## config.mk

```make
export PLATFORM = ihp-sg13g2
export DESIGN_NAME = ps2_host_tx
export DESIGN_NICKNAME = d
export VERILOG_FILES = /design/src/rtl/ps2_pkg.sv /design/src/rtl/ps2_sync.sv /design/src/rtl/ps2_host_tx.sv
export SDC_FILE = /design/constraint.sdc
export NUM_CORES = 1
export LEC_CHECK = 0
export BUFFER_PORTS_ARGS = -buffer_cell sg13g2_buf_4
export CAP_MARGIN = 10
export CORE_UTILIZATION = 35
export DETAILED_ROUTE_END_ITERATION = 8
export PLACE_DENSITY_LB_ADDON = 0.2
export REMOVE_ABC_BUFFERS = 1
export SLEW_MARGIN = 30
export SYNTH_ARGS = -nofsm -noshare
export SYNTH_HDL_FRONTEND = slang
export SYNTH_HIERARCHICAL = 1
export SYNTH_SLANG_ARGS = --single-unit
```

## constraint.sdc

```tcl
create_clock -name clock -period 1.4 [get_ports clock]
set_input_delay 0.21 -clock clock [delete_from_list [all_inputs] [get_ports clock]]
set_output_delay 0.21 -clock clock [all_outputs]
set_load 0.02 [all_outputs]
```

## src/rtl/ps2_pkg.sv

```systemverilog
// Shared PS/2 definitions: host-transmit FSM encoding, command/reply codes
// and the odd-parity helper used by both the transmit and receive sides.
package ps2_pkg;

   typedef enum logic [2:0] {
      ST_IDLE,
      ST_INHIBIT,
      ST_REQ,
      ST_SEND,
      ST_ACK,
      ST_WAIT_IDLE
   } ps2_state_e;

   localparam logic [7:0] CMD_SET_LEDS = 8'hED;
   localparam logic [7:0] CMD_ENABLE   = 8'hF4;
   localparam logic [7:0] CMD_RESET    = 8'hFF;
   localparam logic [7:0] RSP_ACK      = 8'hFA;
   localparam logic [7:0] RSP_RESEND   = 8'hFE;

   // Index of the last clock fall that belongs to the frame (the stop bit).
   localparam logic [3:0] FRAME_LAST_FALL = 4'd10;

   function automatic logic odd_parity(input logic [7:0] data);
      return ~^data;
   endfunction

endpackage

```

## src/rtl/ps2_sync.sv

```systemverilog
// Two-flop synchronizer for the PS/2 clock and data pads, plus a third clock
// flop so a falling edge of the synchronized clock can be detected.
module ps2_sync (
   input  logic clock,
   input  logic reset,
   input  logic io_ps2_clk,
   input  logic io_ps2_data,
   output logic clk_sync,
   output logic data_sync,
   output logic clk_fall
);

   logic clk_meta_q, clk_sync_q, clk_prev_q;
   logic data_meta_q, data_sync_q;
   logic clk_meta_d, clk_sync_d, clk_prev_d;
   logic data_meta_d, data_sync_d;

   always_comb begin
      clk_meta_d  = io_ps2_clk;
      clk_sync_d  = clk_meta_q;
      clk_prev_d  = clk_sync_q;
      data_meta_d = io_ps2_data;
      data_sync_d = data_meta_q;
   end

   // NOTE: flops reset to 1 (idle bus level) so leaving reset never fakes a fall.
   always_ff @(posedge clock or posedge reset) begin
      if (reset) begin
         clk_meta_q  <= 1'b1;
         clk_sync_q  <= 1'b1;
         clk_prev_q  <= 1'b1;
         data_meta_q <= 1'b1;
         data_sync_q <= 1'b1;
      end else begin
         clk_meta_q  <= clk_meta_d;
         clk_sync_q  <= clk_sync_d;
         clk_prev_q  <= clk_prev_d;
         data_meta_q <= data_meta_d;
         data_sync_q <= data_sync_d;
      end
   end

   assign clk_sync  = clk_sync_q;
   assign data_sync = data_sync_q;
   assign clk_fall  = clk_prev_q & ~clk_sync_q;

endmodule

```

## src/rtl/ps2_host_tx.sv

```systemverilog
// Host-to-device PS/2 transmitter: inhibit, request-to-send, shift one byte
// with odd parity and stop on device clock falls, then check the device ACK.
module ps2_host_tx
   import ps2_pkg::*;
#(
   parameter int INHIBIT_CYCLES = 5000,
   parameter int TIMEOUT_CYCLES = 750000
) (
   input  logic       clock,
   input  logic       reset,
   input  logic       io_ps2_clk,
   input  logic       io_ps2_data,
   output logic       ps2_clk_oe,
   output logic       ps2_data_oe,
   input  logic       tx_valid,
   input  logic [7:0] tx_data,
   output logic       tx_ready,
   output logic       tx_done,
   output logic       tx_err
);

   localparam int IW = $clog2(INHIBIT_CYCLES);
   localparam int TW = $clog2(TIMEOUT_CYCLES);
   localparam logic [IW-1:0] INH_LAST = IW'(INHIBIT_CYCLES - 1);
   localparam logic [TW-1:0] TO_LAST  = TW'(TIMEOUT_CYCLES - 1);

   logic clk_sync, data_sync, clk_fall;

   ps2_sync u_sync (
      .clock       (clock),
      .reset       (reset),
      .io_ps2_clk  (io_ps2_clk),
      .io_ps2_data (io_ps2_data),
      .clk_sync    (clk_sync),
      .data_sync   (data_sync),
      .clk_fall    (clk_fall)
   );

   ps2_state_e    state_q, state_d;
   logic [IW-1:0] inh_cnt_q, inh_cnt_d;
   logic [TW-1:0] to_cnt_q, to_cnt_d;
   logic [9:0]    shift_q, shift_d;
   logic [3:0]    bit_idx_q, bit_idx_d;
   logic          clk_oe_q, clk_oe_d;
   logic          data_oe_q, data_oe_d;
   logic          ready_q, ready_d;
   logic          done_q, done_d;
   logic          err_q, err_d;

   always_comb begin
      state_d   = state_q;
      inh_cnt_d = inh_cnt_q;
      to_cnt_d  = to_cnt_q;
      shift_d   = shift_q;
      bit_idx_d = bit_idx_q;
      clk_oe_d  = clk_oe_q;
      data_oe_d = data_oe_q;
      ready_d   = ready_q;
      done_d    = 1'b0;
      err_d     = 1'b0;

      unique case (state_q)
         ST_IDLE: begin
            clk_oe_d  = 1'b0;
            data_oe_d = 1'b0;
            ready_d   = 1'b1;
            if (tx_valid && ready_q) begin
               shift_d   = {1'b1, odd_parity(tx_data), tx_data};
               bit_idx_d = '0;
               inh_cnt_d = '0;
               clk_oe_d  = 1'b1;
               ready_d   = 1'b0;
               state_d   = ST_INHIBIT;
            end
         end

         ST_INHIBIT: begin
            if (inh_cnt_q == INH_LAST) begin
               data_oe_d = 1'b1;
               state_d   = ST_REQ;
            end else begin
               inh_cnt_d = inh_cnt_q + 1'b1;
            end
         end

         ST_REQ: begin
            clk_oe_d = 1'b0;
            to_cnt_d = '0;
            state_d  = ST_SEND;
         end

         ST_SEND, ST_ACK, ST_WAIT_IDLE: begin
            // The timeout wins even if a clock fall arrives in the same cycle.
            if (to_cnt_q == TO_LAST) begin
               clk_oe_d  = 1'b0;
               data_oe_d = 1'b0;
               err_d     = 1'b1;
               state_d   = ST_IDLE;
            end else begin
               to_cnt_d = to_cnt_q + 1'b1;
               if (state_q == ST_SEND) begin
                  if (clk_fall) begin
                     data_oe_d = ~shift_q[0];
                     shift_d   = {1'b0, shift_q[9:1]};
                     bit_idx_d = bit_idx_q + 1'b1;
                     if (bit_idx_q == FRAME_LAST_FALL - 4'd1) begin
                        state_d = ST_ACK;
                     end
                  end
               end else if (state_q == ST_ACK) begin
                  data_oe_d = 1'b0;
                  if (clk_fall) begin
                     if (!data_sync) begin
                        state_d = ST_WAIT_IDLE;
                     end else begin
                        err_d   = 1'b1;
                        state_d = ST_IDLE;
                     end
                  end
               end else if (clk_sync && data_sync) begin
                  done_d  = 1'b1;
                  state_d = ST_IDLE;
               end
            end
         end

         default: begin
            clk_oe_d  = 1'b0;
            data_oe_d = 1'b0;
            state_d   = ST_IDLE;
         end
      endcase
   end

   always_ff @(posedge clock or posedge reset) begin
      if (reset) begin
         state_q   <= ST_IDLE;
         inh_cnt_q <= '0;
         to_cnt_q  <= '0;
         shift_q   <= '0;
         bit_idx_q <= '0;
         clk_oe_q  <= 1'b0;
         data_oe_q <= 1'b0;
         ready_q   <= 1'b1;
         done_q    <= 1'b0;
         err_q     <= 1'b0;
      end else begin
         state_q   <= state_d;
         inh_cnt_q <= inh_cnt_d;
         to_cnt_q  <= to_cnt_d;
         shift_q   <= shift_d;
         bit_idx_q <= bit_idx_d;
         clk_oe_q  <= clk_oe_d;
         data_oe_q <= data_oe_d;
         ready_q   <= ready_d;
         done_q    <= done_d;
         err_q     <= err_d;
      end
   end

   assign ps2_clk_oe  = clk_oe_q;
   assign ps2_data_oe = data_oe_q;
   assign tx_ready    = ready_q;
   assign tx_done     = done_q;
   assign tx_err      = err_q;

endmodule

```

* Yosys cells after proc, flatten, opt, wreduce, memory -nomap -nowiden
Index checks and enable logic that the tools add are counted.
** Cells by class
- Add/subtract/negate cells :: 3
- Equality and inequality tests :: 20
- Muxes and demuxes :: 47
- Bitwise logic cells :: 5
- Reductions and logical operators :: 14
** Operator list (number)
- $mux W10 :: 4
- $pmux W20 S2 :: 1
- $mux W3 :: 10
- $mux W13 :: 2
- $pmux W13 S2 :: 1
- $add A20 B1 Y20 const B :: 1
- $eq A20 B20 Y1 const B :: 1
- $mux W20 :: 1
- $pmux W10 S2 :: 1
- $mux W1 :: 19
- $mux W4 :: 4
- $ne A4 B4 Y1 const B :: 4
- $ne A2 B2 Y1 const B :: 7
- $add A13 B1 Y13 const B :: 1
- $eq A13 B13 Y1 const B :: 1
- $pmux W3 S4 :: 1
- $pmux W4 S2 :: 1
- $reduce_xnor A8 Y1 :: 1
- $eq A3 B2 Y1 const B :: 2
- $eq A3 B3 Y1 const B :: 2
- $pmux W1 S3 :: 2
- $reduce_and A6 Y1 :: 1
- $reduce_bool A2 Y1 :: 3
- $ne A5 B5 Y1 const B :: 1
- other kinds (12) :: 17
** Storage, ports and cells
- Flip-flop bits (word level) :: 60
- Input bits :: 13
- Output and inout bits :: 5
- Logic and storage cells :: 104

* Longest topological paths before layout
Gate-level depths: netlist of run 1.
- Depth in word-level cells :: 7
- Mapped depth :: 8

* Hierarchy
The synthesis of run 1 kept the hierarchy.
** By module, submodules not included
- ps2_host_tx :: times used 1, cells each 308, area each 5216.1 um2, seq. area each 2694.4 um2
- ps2_sync :: times used 1, cells each 11, area each 284.9 um2, seq. area each 244.9 um2

* Worst setup path after synthesis of run 1
No wires, ideal clock.
- Path type :: register to register
- From :: register to_cnt_q[12]
- To :: register shift_q[7]
- Setup time :: 0.118 ns
- Data arrival time :: 1.156 ns
- Required time :: 1.282 ns
- Setup slack :: 0.126 ns
- Cell stages (with the launch flop) :: 9
- Path buffers :: 2
- Clock period less this slack :: 1.274 ns
- Path through :: dfrbpq_1 -> nand3_1 -> nor4_1 -> and4_1 -> buf_4 -> nor3_1 -> or2_1 -> buf_4 -> mux2_1
** Between the ends
- Longest elaborated chain between the ends :: 3
** RTL lines
- start, declared :: line ps2_host_tx.sv:41 : logic [TW-1:0] to_cnt_q, to_cnt_d;
- start signal, assigned :: line ps2_host_tx.sv:150 : to_cnt_q <= to_cnt_d;
- $eq A20 B20 Y1 :: line ps2_host_tx.sv:94 : if (to_cnt_q == TO_LAST) begin
- $ne A2 B2 Y1 (no source line)
- $reduce_and A5 Y1 (no source line)
- end signal, assigned :: line ps2_host_tx.sv:151 : shift_q <= shift_d;
- end, declared :: line ps2_host_tx.sv:42 : logic [9:0] shift_q, shift_d;
No other way between the ends.
A chain may end at the register's enable or synchronous reset.

* Worst setup path after layout of run 1
- From :: register to_cnt_q[0]
- To :: register data_oe_q (netlist: ps2_data_oe)
** Between the ends
- Longest elaborated chain between the ends :: 3
- Elaborated cells on any way between the ends :: 6
- Those cells by class :: eq/ne: 3; mux: 2; reduce/logical: 1
** RTL lines
- $eq A20 B20 Y1 (*) :: line ps2_host_tx.sv:94
- $ne A4 B4 Y1 (no source line) / $mux W1 (equally long branches)
- $reduce_and A4 Y1 (no source line) / $pmux W1 S3 (equally long branches)
- end signal, assigned :: line ps2_host_tx.sv:154 : data_oe_q <= data_oe_d;
- end, declared :: line ps2_host_tx.sv:45 : logic data_oe_q, data_oe_d;
Mark *: on every way between the ends. The rest lies on a longest branch, timed or not.

==> key figures, run 1 <==
Outcome
  • Status: finished with violations
  • Failing checks: max-fanout violations

Final layout
  • Share of cells above drive strength 1: 14.2%
  • Area grow syn2layout: 16.6%
  • Finished Layout Cells: 386
  • Leading cell type in the layout, fill and taps excluded: dfrbpq_1
  • Final core occ: 42.5%
  • Antenna cells: 0
  • Most frequent cells in the layout: 57 x dfrbpq_1, 41 x nor2_1, 28 x buf_1, 27 x o21ai_1, 25 x inv_1
  • Fin nets: 397

Timing
  • Minimum clock period: 1.32 ns
  • FMAX: 0.760 GHz
  • Period utilisation layout: 94.0%
  • Max-fanout violation count: 1
  • Worst Skew: 0.00449 ns
  • Worst-Margin Slew: 0.228 ns
  • Final setup viols: 0
  • Final hold violations: 0
  • RSZ-0062 raised after global routing: no
  • Relative slew slack: 90.9%
  • Pins Over Slew Limit: 0

Setup path
  • Path type of the worst setup path: flip-flop to flip-flop
  • Worst EP required: 1.59 ns
  • Crit path buffers/inverters: 1
  • Cell family with most CP delay: simple AND/OR/NAND/NOR gates
  • CP peak stage delay: 0.22 ns
  • CP max stage cell: and4_2
  • Max FO, Critical Path: 8
  • CP Cell Sequence: and4_1 > and2_1 > and4_2 > buf_8 > o21ai_1 > a21o_1 > a221oi_1
  • CP Capture Type: flip-flop
  • Startpoint Class: flip-flop
  • Crit path DAT: 1.50 ns

Detailed routing
  • Vias: 2,308
  • Starting DRT DRC Count: 91
  • Antenna Violating Nets Remaining: 0
  • DRC viols: 0
  • WL/cell: 22.0 um
  • Via density per instance: 5.98
  • Initial DRT Pass Iterations: 4
  • Routed wire length: 8510 um

CTS
  • Clock Tree Root: buf_4
  • CTS tree: done
  • Worst-Skew Late Latency: 0.33 ns
  • Num CTS Buffers: 17
  • Clock sinks: 60
  • CTS HTree Levels: 4
  • Clock buffer depth: 2
  • Clock slew at reported path FFs: 0.03 ns

Synth
  • Yosys synthesis warning count: 4
  • Seq/Total Area, Yosys: 53.4%
  • Mapped Avg Cell Area: 17.2 um^2
  • Synth top area cells: dfrbpq_1 53%, nor2_1 5.4%, xor2_1 5.3%
  • Yosys top cell area share: 53.4%
  • Synth Instances: 319
  • Largest area contributor in the netlist: dfrbpq_1
  • Mapped Area: 5500 um^2
  • Synth cell types: 32
  • Primary FF master, synth: dfrbpq_1
  • Post-synthesis register bit count: 60

Power and ir drop
  • Combinational share of power: 18.9%
  • Pwr/cell area: 826 nW/um^2
  • Leakage: 576 nW
  • Power, Total: 0.00530 W
  • Reg power frac: 55.2%
  • Switching power: 0.00119 W
  • Maximum vdd drop: 15.5 mV
  • Clock share of power: 25.9%
  • Switching share of power: 22.4%
  • Int Pwr: 0.00411 W

Floorplanning
  • TAP cells: 0
  • IO Count: 18
  • Die width: 160 um
  • Core area: 15,100 um^2
  • Starting density of the core: 36.4%
  • Die Height: 160 um
  • Die ar.: 25,700 um^2
  • Num rows: 32

Global route
  • GR Layer Usage Metal4: 0%
  • Global route hottest layer: Metal2
  • Vias in the first global route: 2,468
  • Global route overflow: 0
  • Total GRT Usage: 4.89%
  • Global-route wire length before repair: 14,200 um
  • Antenna violations before repair: 0
  • GR Layer Usage Metal3: 8.16%
  • Largest net degree at the start of global routing: 17
  • Metal2 GRT Util: 11.8%

Min path
  • Hold Crit Class: primary input to flip-flop

Flow run
  • Max cap viols: 0

Placement
  • PortBufs: 17
  • Routability Congestion: 0.470
  • Dpl cells: 361
  • DPL Wire Length: 6260 um
## kinds of logic after synthesis
kind of cell / synth area share, %
compound gates: 8.74
xor+xnor: 8.97
buf+inv: 4.55
flops: 53.4
mux: 1.32
simple gates: 23.0
## timing repair
item	in CTS	in global routing
endpoints found under the hold margin	2	0
setup endpoints to repair	0	18
hold buffers	2	0
setup buffers	0	2
gates resized for setup	0	11
## state kept, by name (all words and copies together), names as in the netlist
signal / count
to_cnt_q: 20
inh_cnt_q: 13
shift_q: 10
bit_idx_q: 4
state_q: 3
ps2_clk_oe: 1
ps2_data_oe: 1
tx_done: 1
tx_err: 1
tx_ready: 1
u_sync/clk_meta_q: 1
u_sync/clk_prev_q: 1
u_sync/clk_sync: 1
u_sync/data_meta_q: 1
u_sync/data_sync: 1
## worst paths after layout
path | start | endpoint | slack, ns | cells past startpoint
max | to_cnt_q[0] | ps2_data_oe | 0.08 | 7
min | tx_data[4] | shift_q[4] | 0.1 | 3
max reg2reg | to_cnt_q[0] | ps2_data_oe | 0.08 | 7
min reg2reg | u_sync/clk_meta_q | u_sync/clk_sync | 0.19 | 0
max in group asynchronous | reset | inh_cnt_q[1] | 0.71 | 4
min in group asynchronous | reset | u_sync/clk_prev_q | 0.18 | 2
## routing by layer
layer   part of all wire [%]  wire, um
Metal4                  0.94        80
Metal3                    44      3780
Metal5                     0         0
Metal2                    55      4650
## synth_stat cells, types with 2 or more instances
| cell | number |
|---|---|
| dfrbpq_1 | 60 |
| nor2_1 | 41 |
| o21ai_1 | 27 |
| nand2_1 | 23 |
| inv_1 | 21 |
| xor2_1 | 20 |
| nand3_1 | 16 |
| xnor2_1 | 14 |
| a21oi_1 | 9 |
| nand4_1 | 9 |
| a22oi_1 | 8 |
| and2_1 | 8 |
| nand3b_1 | 8 |
| buf_1 | 7 |
| nor3_1 | 7 |
| nor2b_1 | 5 |
| and3_1 | 4 |
| mux2_1 | 4 |
| nand2b_1 | 4 |
| a21o_1 | 3 |
| and4_1 | 3 |
| or3_1 | 3 |
| a221oi_1 | 2 |
| buf_4 | 2 |
| buf_8 | 2 |
| nor4_1 | 2 |
| or2_1 | 2 |
## worst min-delay path, delay by kind of cell
| kind | cells | cell delay (ns) |
|---|---|---|
| AOI/OAI and AO/OA | 2 | 0.11 |
| buffers and inverters | 1 | 0.06 |
## per-stage QoR
stage | setup WS, ns | setup TNS (ns) | area [um^2] | hold slack, ns
floorplan | -0.184 | -1.33 | 5370 | 0.184
CTS | 0.00367 | 0 | 6350 | 0.0811
detailed placement | 0.0208 | 0 | 5900 | 0.184
finish | 0.0847 | 0 | 6410 | 0.0985
global route | 0.00641 | 0 | 6410 | 0.0624
global placement | 0.0647 | 0 | 5900 | 0.184
## power by group through the flow
| stage | sequential (W) | clock (W) | combinational [W] |
|---|---|---|---|
| 5_1_grt | 0.00296 | 0.00149 | 0.00114 |
| 4_1_cts | 0.00293 | 0.00141 | 0.00101 |
| 3_5_place_dp | 0.00295 | 0 | 0.000994 |
| 3_3_place_gp | 0.00295 | 0 | 0.000998 |
| 2_1_floorplan | 0.00295 | 0 | 0.000643 |
| 6_report | 0.00293 | 0.00137 | 0.00100 |
## area by class of cell
type                       count  area (um^2)
multi-input combinational    226         2330
fill                         918         8680
clock buffer                  17          392
clock inverter                 4         21.8
timing repair buffer          58          608
sequential                    60         2940
inverter                      21          114
Power figures use the tool's default switching activity.
==> run 2: changes to the inputs <==
==> constraint.sdc (replaced) <==
create_clock -name clock -period 1.4 [get_ports clock]
set_input_delay 0.07 -clock clock [delete_from_list [all_inputs] [get_ports clock]]
set_output_delay 0.07 -clock clock [all_outputs]
set_load 0.02 [all_outputs]
==> run 2 against run 1 <==
  * Combinational power about the same
  * Critical path type unchanged
  * Maximum frequency about the same
  * Sequential share of layout area down 0.89 points
  * Total power about the same
  * Largest power group unchanged
  * Routed wire length down 1.5%
  * Largest cell class unchanged
  * Register-to-register slack about the same
  * Flip-flop and latch count unchanged
  * Cell count up 2.1%
  * The flow still finishes with violations (max-fanout violations)
==> key figures, run 2 (synthesized netlist as in run 1, its figures left out) <==
Detailed routing
  • DRC viols: 0
  • Initial DRT Pass Iterations: 4
  • Routed wire length: 8380 um
  • WL/cell: 21.3 um
  • Vias: 2,273
  • Starting DRT DRC Count: 81
  • Via density per instance: 5.77
  • Antenna Violating Nets Remaining: 0

Timing
  • Pins Over Slew Limit: 0
  • Worst Skew: 0.00489 ns
  • Relative slew slack: 89.5%
  • Final hold violations: 0
  • Minimum clock period: 1.32 ns
  • RSZ-0062 raised after global routing: no
  • Max-fanout violation count: 1
  • Worst-Margin Slew: 0.262 ns
  • Setup TNS: 0 ns
  • FMAX: 0.760 GHz
  • Worst setup margin: 0.0839 ns
  • Final Hold Slack: 0.0241 ns
  • Final setup viols: 0
  • Period utilisation layout: 94.0%

Setup path
  • Worst EP required: 1.60 ns
  • CP peak stage delay: 0.22 ns
  • CP max stage cell: and4_2
  • Startpoint Class: flip-flop
  • CP Cell Sequence: and4_1 > and2_2 > and4_2 > nor3_1 > or2_2 > buf_4 > o21ai_1
  • Crit path buffers/inverters: 1
  • Cell family with most CP delay: simple AND/OR/NAND/NOR gates
  • Crit path DAT: 1.51 ns
  • Path type of the worst setup path: flip-flop to flip-flop
  • Max FO, Critical Path: 5
  • CP Capture Type: flip-flop

Placement
  • Routability Congestion: 0.467
  • DPL Wire Length: 6130 um
  • DP Worst Slack: 0.0199 ns
  • PortBufs: 17
  • Dpl cells: 362

Final layout
  • Antenna cells: 0
  • Most frequent cells in the layout: 58 x dfrbpq_1, 41 x nor2_1, 32 x buf_1, 27 x o21ai_1, 25 x inv_1
  • Largest register by flop count: to_cnt_q
  • Biggest regs: to_cnt_q (20), inh_cnt_q (13), shift_q (10)
  • Leading cell type in the layout, fill and taps excluded: dfrbpq_1
  • Finished Layout Cells: 394
  • Fin nets: 405
  • Share of cells above drive strength 1: 12.9%
  • Area grow syn2layout: 18.8%
  • Max reg flops: 20

Power and ir drop
  • Reg power frac: 55.3%
  • Switching share of power: 22.2%
  • Combinational share of power: 19.1%
  • Switching power: 0.00117 W
  • Maximum vdd drop: 9.65 mV
  • Leakage: 566 nW
  • Pwr/cell area: 810 nW/um^2
  • Clock share of power: 25.5%
  • Int Pwr: 0.00412 W

Global route
  • Antenna violations before repair: 0
  • Global-route wire length before repair: 14,000 um
  • Total GRT Usage: 4.82%
  • Vias in the first global route: 2,424
  • Global route overflow: 0
  • Largest net degree at the start of global routing: 17

Floorplanning
  • Die ar.: 25,700 um^2
  • Core area: 15,100 um^2
  • Die width: 160 um
  • Starting density of the core: 36.4%
  • Num rows: 32
  • Die Height: 160 um
  • TAP cells: 0
  • IO Count: 18

CTS
  • CTS tree: done
  • Clock buffer depth: 2
  • Num CTS Buffers: 17
  • Clock Tree Root: buf_4
  • CTS HTree Levels: 4
  • Worst-Skew Late Latency: 0.33 ns
  • Clock slew at reported path FFs: 0.03 ns
  • Clock sinks: 60

Outcome
  • Failing checks: max-fanout violations
  • Status: finished with violations

Flow run
  • Max cap viols: 0

Min path
  • Hold Crit Class: primary input to flip-flop
## run 2: timing repair
action / 4_1_cts / 5_1_grt
hold buffers: 9 / 0
setup buffers: 0 / 2
gates resized for setup: 0 / 9
setup endpoints to repair: 0 / 16
endpoints found under the hold margin: 9 / 0
## run 2: stage by stage
step / utilization, % / cell area (um^2) / total power [W]
finish: 43.3 / 6540 / 0.00529
global placement: 39.2 / 5920 / 0.00395
floorplan: - / 5370 / 0.00359
detailed placement: 39.2 / 5920 / 0.00395
global route: 43.3 / 6540 / 0.00556
CTS: 42.9 / 6480 / 0.00534
## run 2: final timing paths
path / to / cells past startpoint / slack (ns) / from
max: shift_q[3] / 7 / 0.08 / to_cnt_q[3]
max in group asynchronous: tx_ready / 4 / 0.88 / reset
min in group asynchronous: u_sync/clk_sync / 2 / 0.04 / reset
min reg2reg: u_sync/clk_sync / 0 / 0.19 / u_sync/clk_meta_q
max reg2reg: shift_q[3] / 7 / 0.08 / to_cnt_q[3]
min: shift_q[7] / 4 / 0.02 / tx_data[7]
## run 2: worst min-delay path, delay by kind of cell
family,cells,cell delay [ns]
simple gates,1,0.03
mux,1,0.11
compound gates,1,0.05
buf+inv,1,0.06
## run 2: layout make-up
| class | count | area, um^2 |
|---|---|---|
| Clock inverter | 4 | 21.8 |
| Multi-Input combinational cell | 226 | 2330 |
| Fill cell | 935 | 8560 |
| Sequential cell | 60 | 2940 |
| Inverter | 21 | 114 |
| Clock buffer | 17 | 392 |
| Timing Repair Buffer | 66 | 738 |
## run 2: routing by layer
metal | routed length (um) | share of wire, % | track usage (%)
Metal5 | 0 | 0 | 0
Metal4 | 87 | 1.0 | 0
Metal3 | 3560 | 42 | 7.58
Metal2 | 4740 | 57 | 12.3
## run 2: power by group through the flow
stage / clock (W) / sequential, W / combinational (W)
floorplan: 0 / 0.00295 / 0.000643
global placement: 0 / 0.00295 / 0.00100
detailed placement: 0 / 0.00295 / 0.000998
CTS: 0.00139 / 0.00293 / 0.00102
global route: 0.00146 / 0.00296 / 0.00114
finish: 0.00135 / 0.00293 / 0.00101
==> run 3: changes to the inputs <==
--- a/config.mk
+++ b/config.mk
@@ -14,5 +14,4 @@
 export SLEW_MARGIN = 30
 export SYNTH_ARGS = -nofsm -noshare
 export SYNTH_HDL_FRONTEND = slang
-export SYNTH_HIERARCHICAL = 1
 export SYNTH_SLANG_ARGS = --single-unit
==> run 3 against run 2 <==
  * Total power fell by 29%
  * Core utilization fell by 0.25 points
  * Sequential power fell by 22%
  * The run still ends with max-fanout violations unresolved
  * Clock power barely moved
  * Critical path type unchanged
  * Final area rose by 6.1%
  * Highest routed layer unchanged
  * Routed wire length rose by 24%
==> key figures, run 3 <==
Final layout
  • Max reg flops: 20
  • Share of cells above drive strength 1: 10.9%
  • Biggest regs: to_cnt_q (20), inh_cnt_q (13), shift_q (10)
  • Design Area, Final: 6930 um^2
  • Area of the multi-input gates: 2700 um^2
  • Most frequent cells in the layout: 60 x dfrbpq_1, 44 x nor2_1, 42 x buf_1, 26 x inv_1, 25 x o21ai_1
  • Area grow syn2layout: 17.8%
  • Filler cells: 987
  • Largest register by flop count: to_cnt_q
  • Fin nets: 442
  • Final core occ: 43.1%
  • Leading cell type in the layout, fill and taps excluded: dfrbpq_1
  • Storage cell area: 2940 um^2
  • Antenna cells: 0

Detailed routing
  • Antenna Violating Nets Remaining: 0
  • Initial DRT Pass Iterations: 4
  • Routed wire length: 10,400 um
  • Via density per instance: 6.25
  • DRC viols: 0
  • Routed Metal3 length: 4860 um
  • WL Metal4: 237 um
  • WL/cell: 24.1 um
  • Starting DRT DRC Count: 206
  • Vias: 2,695
  • DRT Metal2 WL: 5280 um

CTS
  • CTS tree: done
  • Clock buffer depth: 2
  • Clock sinks: 60
  • Worst-Skew Late Latency: 0.34 ns
  • Clock slew at reported path FFs: 0.03 ns
  • CTS HTree Levels: 4
  • Num CTS Buffers: 17
  • Clock Tree Root: buf_4

Placement
  • Placed inst area: 6350 um^2
  • PortBufs: 17
  • DP Worst Slack: 0.0656 ns
  • Routability Congestion: 0.470
  • DPL Wire Length: 7650 um

Power and ir drop
  • Reg power frac: 60.8%
  • Clock share of power: 36.7%
  • Switching share of power: 14.7%
  • Maximum vdd drop: 8.90 mV
  • Switching power: 0.000550 W
  • Leakage: 607 nW
  • Int Pwr: 0.00319 W
  • Pwr/cell area: 540 nW/um^2
  • Combinational share of power: 2.5%

Synth
  • Mapped Area: 5890 um^2
  • Yosys top cell area share: 49.9%
  • Post-synthesis xor/xnor area fraction: 6.90%
  • Yosys synthesis warning count: 1
  • Mux contribution to synthesized area: 5.86%
  • Synth cell types: 29
  • Complex-gate fraction of the synthesized area: 9.15%
  • Seq/Total Area, Yosys: 49.9%
  • Synth Instances: 353
  • Simple-gate share of the synthesized area: 23.8%
  • Synth top area cells: dfrbpq_1 50%, mux2_1 5.9%, nor2_1 5.4%
  • Count leader, synth: dfrbpq_1
  • Largest area contributor in the netlist: dfrbpq_1
  • Largest family of logic cells by synthesized area: simple AND/OR/NAND/NOR gates
  • Post-synthesis register bit count: 60
  • Primary FF master, synth: dfrbpq_1
  • Post-synth top cells: 60 x dfrbpq_1, 44 x nor2_1, 25 x o21ai_1
  • Mapped Avg Cell Area: 16.7 um^2

Setup path
  • R2R Path Start: to_cnt_q[12]
  • Path type of the worst setup path: flip-flop to flip-flop
  • Crit path DAT: 1.54 ns
  • Startpoint Class: flip-flop
  • CP max stage cell: dfrbpq_1
  • Setup crit end: to_cnt_q[15]
  • Reg2Reg Setup Slack: 0.07 ns
  • Reg2reg path depth: 6
  • Worst EP required: 1.62 ns
  • CP peak stage delay: 0.22 ns
  • CP Capture Type: flip-flop
  • CP Cell Sequence: nand3_1 > buf_1 > nor4_2 > a221oi_1 > o21ai_1 > mux2_1
  • Critical Path Source: to_cnt_q[12]
  • R2R Path End: to_cnt_q[15]
  • Max FO, Critical Path: 4

Min path
  • Hold Crit Class: primary input to flip-flop

Floorplanning
  • Die width: 165 um
  • Die ar.: 27,100 um^2
  • Starting density of the core: 36.6%
  • Die Height: 165 um
  • Num rows: 33
  • TAP cells: 0
  • IO Count: 18
  • Core area: 16,100 um^2

Global route
  • Largest net degree at the start of global routing: 17
  • Global route overflow: 0
  • Total GRT Usage: 5.55%
  • Antenna violations before repair: 0
  • Vias in the first global route: 2,809
  • Global-route wire length before repair: 16,800 um

Timing
  • Worst-Margin Slew: 0.335 ns
  • Final hold violations: 0
  • Worst setup margin: 0.0741 ns
  • Final Hold Slack: 0.0334 ns
  • Period utilisation layout: 94.7%
  • Pins Over Slew Limit: 0
  • Max-fanout violation count: 1
  • Relative slew slack: 86.6%
  • Worst Skew: 0.00889 ns
  • Minimum clock period: 1.33 ns
  • Final setup viols: 0
  • FMAX: 0.754 GHz
  • Setup TNS: 0 ns

Outcome
  • Status: finished with violations
  • Failing checks: max-fanout violations

Flow run
  • Max cap viols: 0
[run 3: area by class of cell]
class / instances / share of cell area, %
flip-flops and latches: 60 / 42.4
clock buffers: 17 / 5.65
clock inverters: 4 / 0.314
inverters: 22 / 1.73
repair buffers: 74 / 10.9
multi-input cells: 254 / 39.0
[run 3: cells by family (layout without fill, tap and decap cells)]
family	after synthesis	in the layout
AOI/OAI and AO/OA	52	52
buffers and inverters	39	117
DFF	60	60
muxes	19	19
and+or+nand+nor	155	155
xor gates and xnor gates	28	28
[run 3: metrics by stage]
step / power [W] / std cells
finish: 0.00374 / 431
global route: 0.00386 / 431
CTS: 0.00378 / 428
detailed placement: 0.00238 / 400
global placement: 0.00238 / 400
floorplan: 0.00234 / 336
[run 3: power by group through the flow]
stage               clock [W]  sequential (W)  combinational (W)
floorplan                   0         0.00230          0.0000439
finish                0.00137         0.00228          0.0000933
detailed placement          0         0.00230          0.0000827
global route          0.00149         0.00227           0.000104
CTS                   0.00141         0.00228          0.0000951
global placement            0         0.00230          0.0000825
[run 3: critical path, delay by kind of cell (launching register included)]
kind	cells	cell delay, ns
buf+inv	1	0.13
simple gates	2	0.35
mux	1	0.18
compound gates	2	0.32
flops	1	0.22
[run 3: worst min path at each step]
stage | cells after the start | endpoint | slack, ns | start
detailed placement | 0 | u_sync.clk_sync | 0.19 | u_sync.clk_meta_q
floorplan | 1 | u_sync.clk_meta_q | 0.12 | io_ps2_clk
global route | 3 | shift_q[6] | 0.02 | tx_data[6]
global placement | 0 | u_sync.clk_sync | 0.19 | u_sync.clk_meta_q
CTS | 3 | shift_q[6] | 0.03 | tx_data[6]
finish | 3 | shift_q[6] | 0.03 | tx_data[6]
[run 3: what timing repair did]
action | 4_1_cts | 5_1_grt
endpoints found under the setup margin | 0 | 21
hold endpoints to repair | 7 | 0
hold buffers | 7 | 0
resized for setup | 0 | 5
setup buffers | 0 | 3
[run 3: routing by layer]
metal,up-vias,track usage [%],share of wire [%]
Metal1,1432,-,-
Metal2,1210,13.0,51
Metal3,53,9.53,47
Metal4,0,0,2.3
Metal5,-,0,0
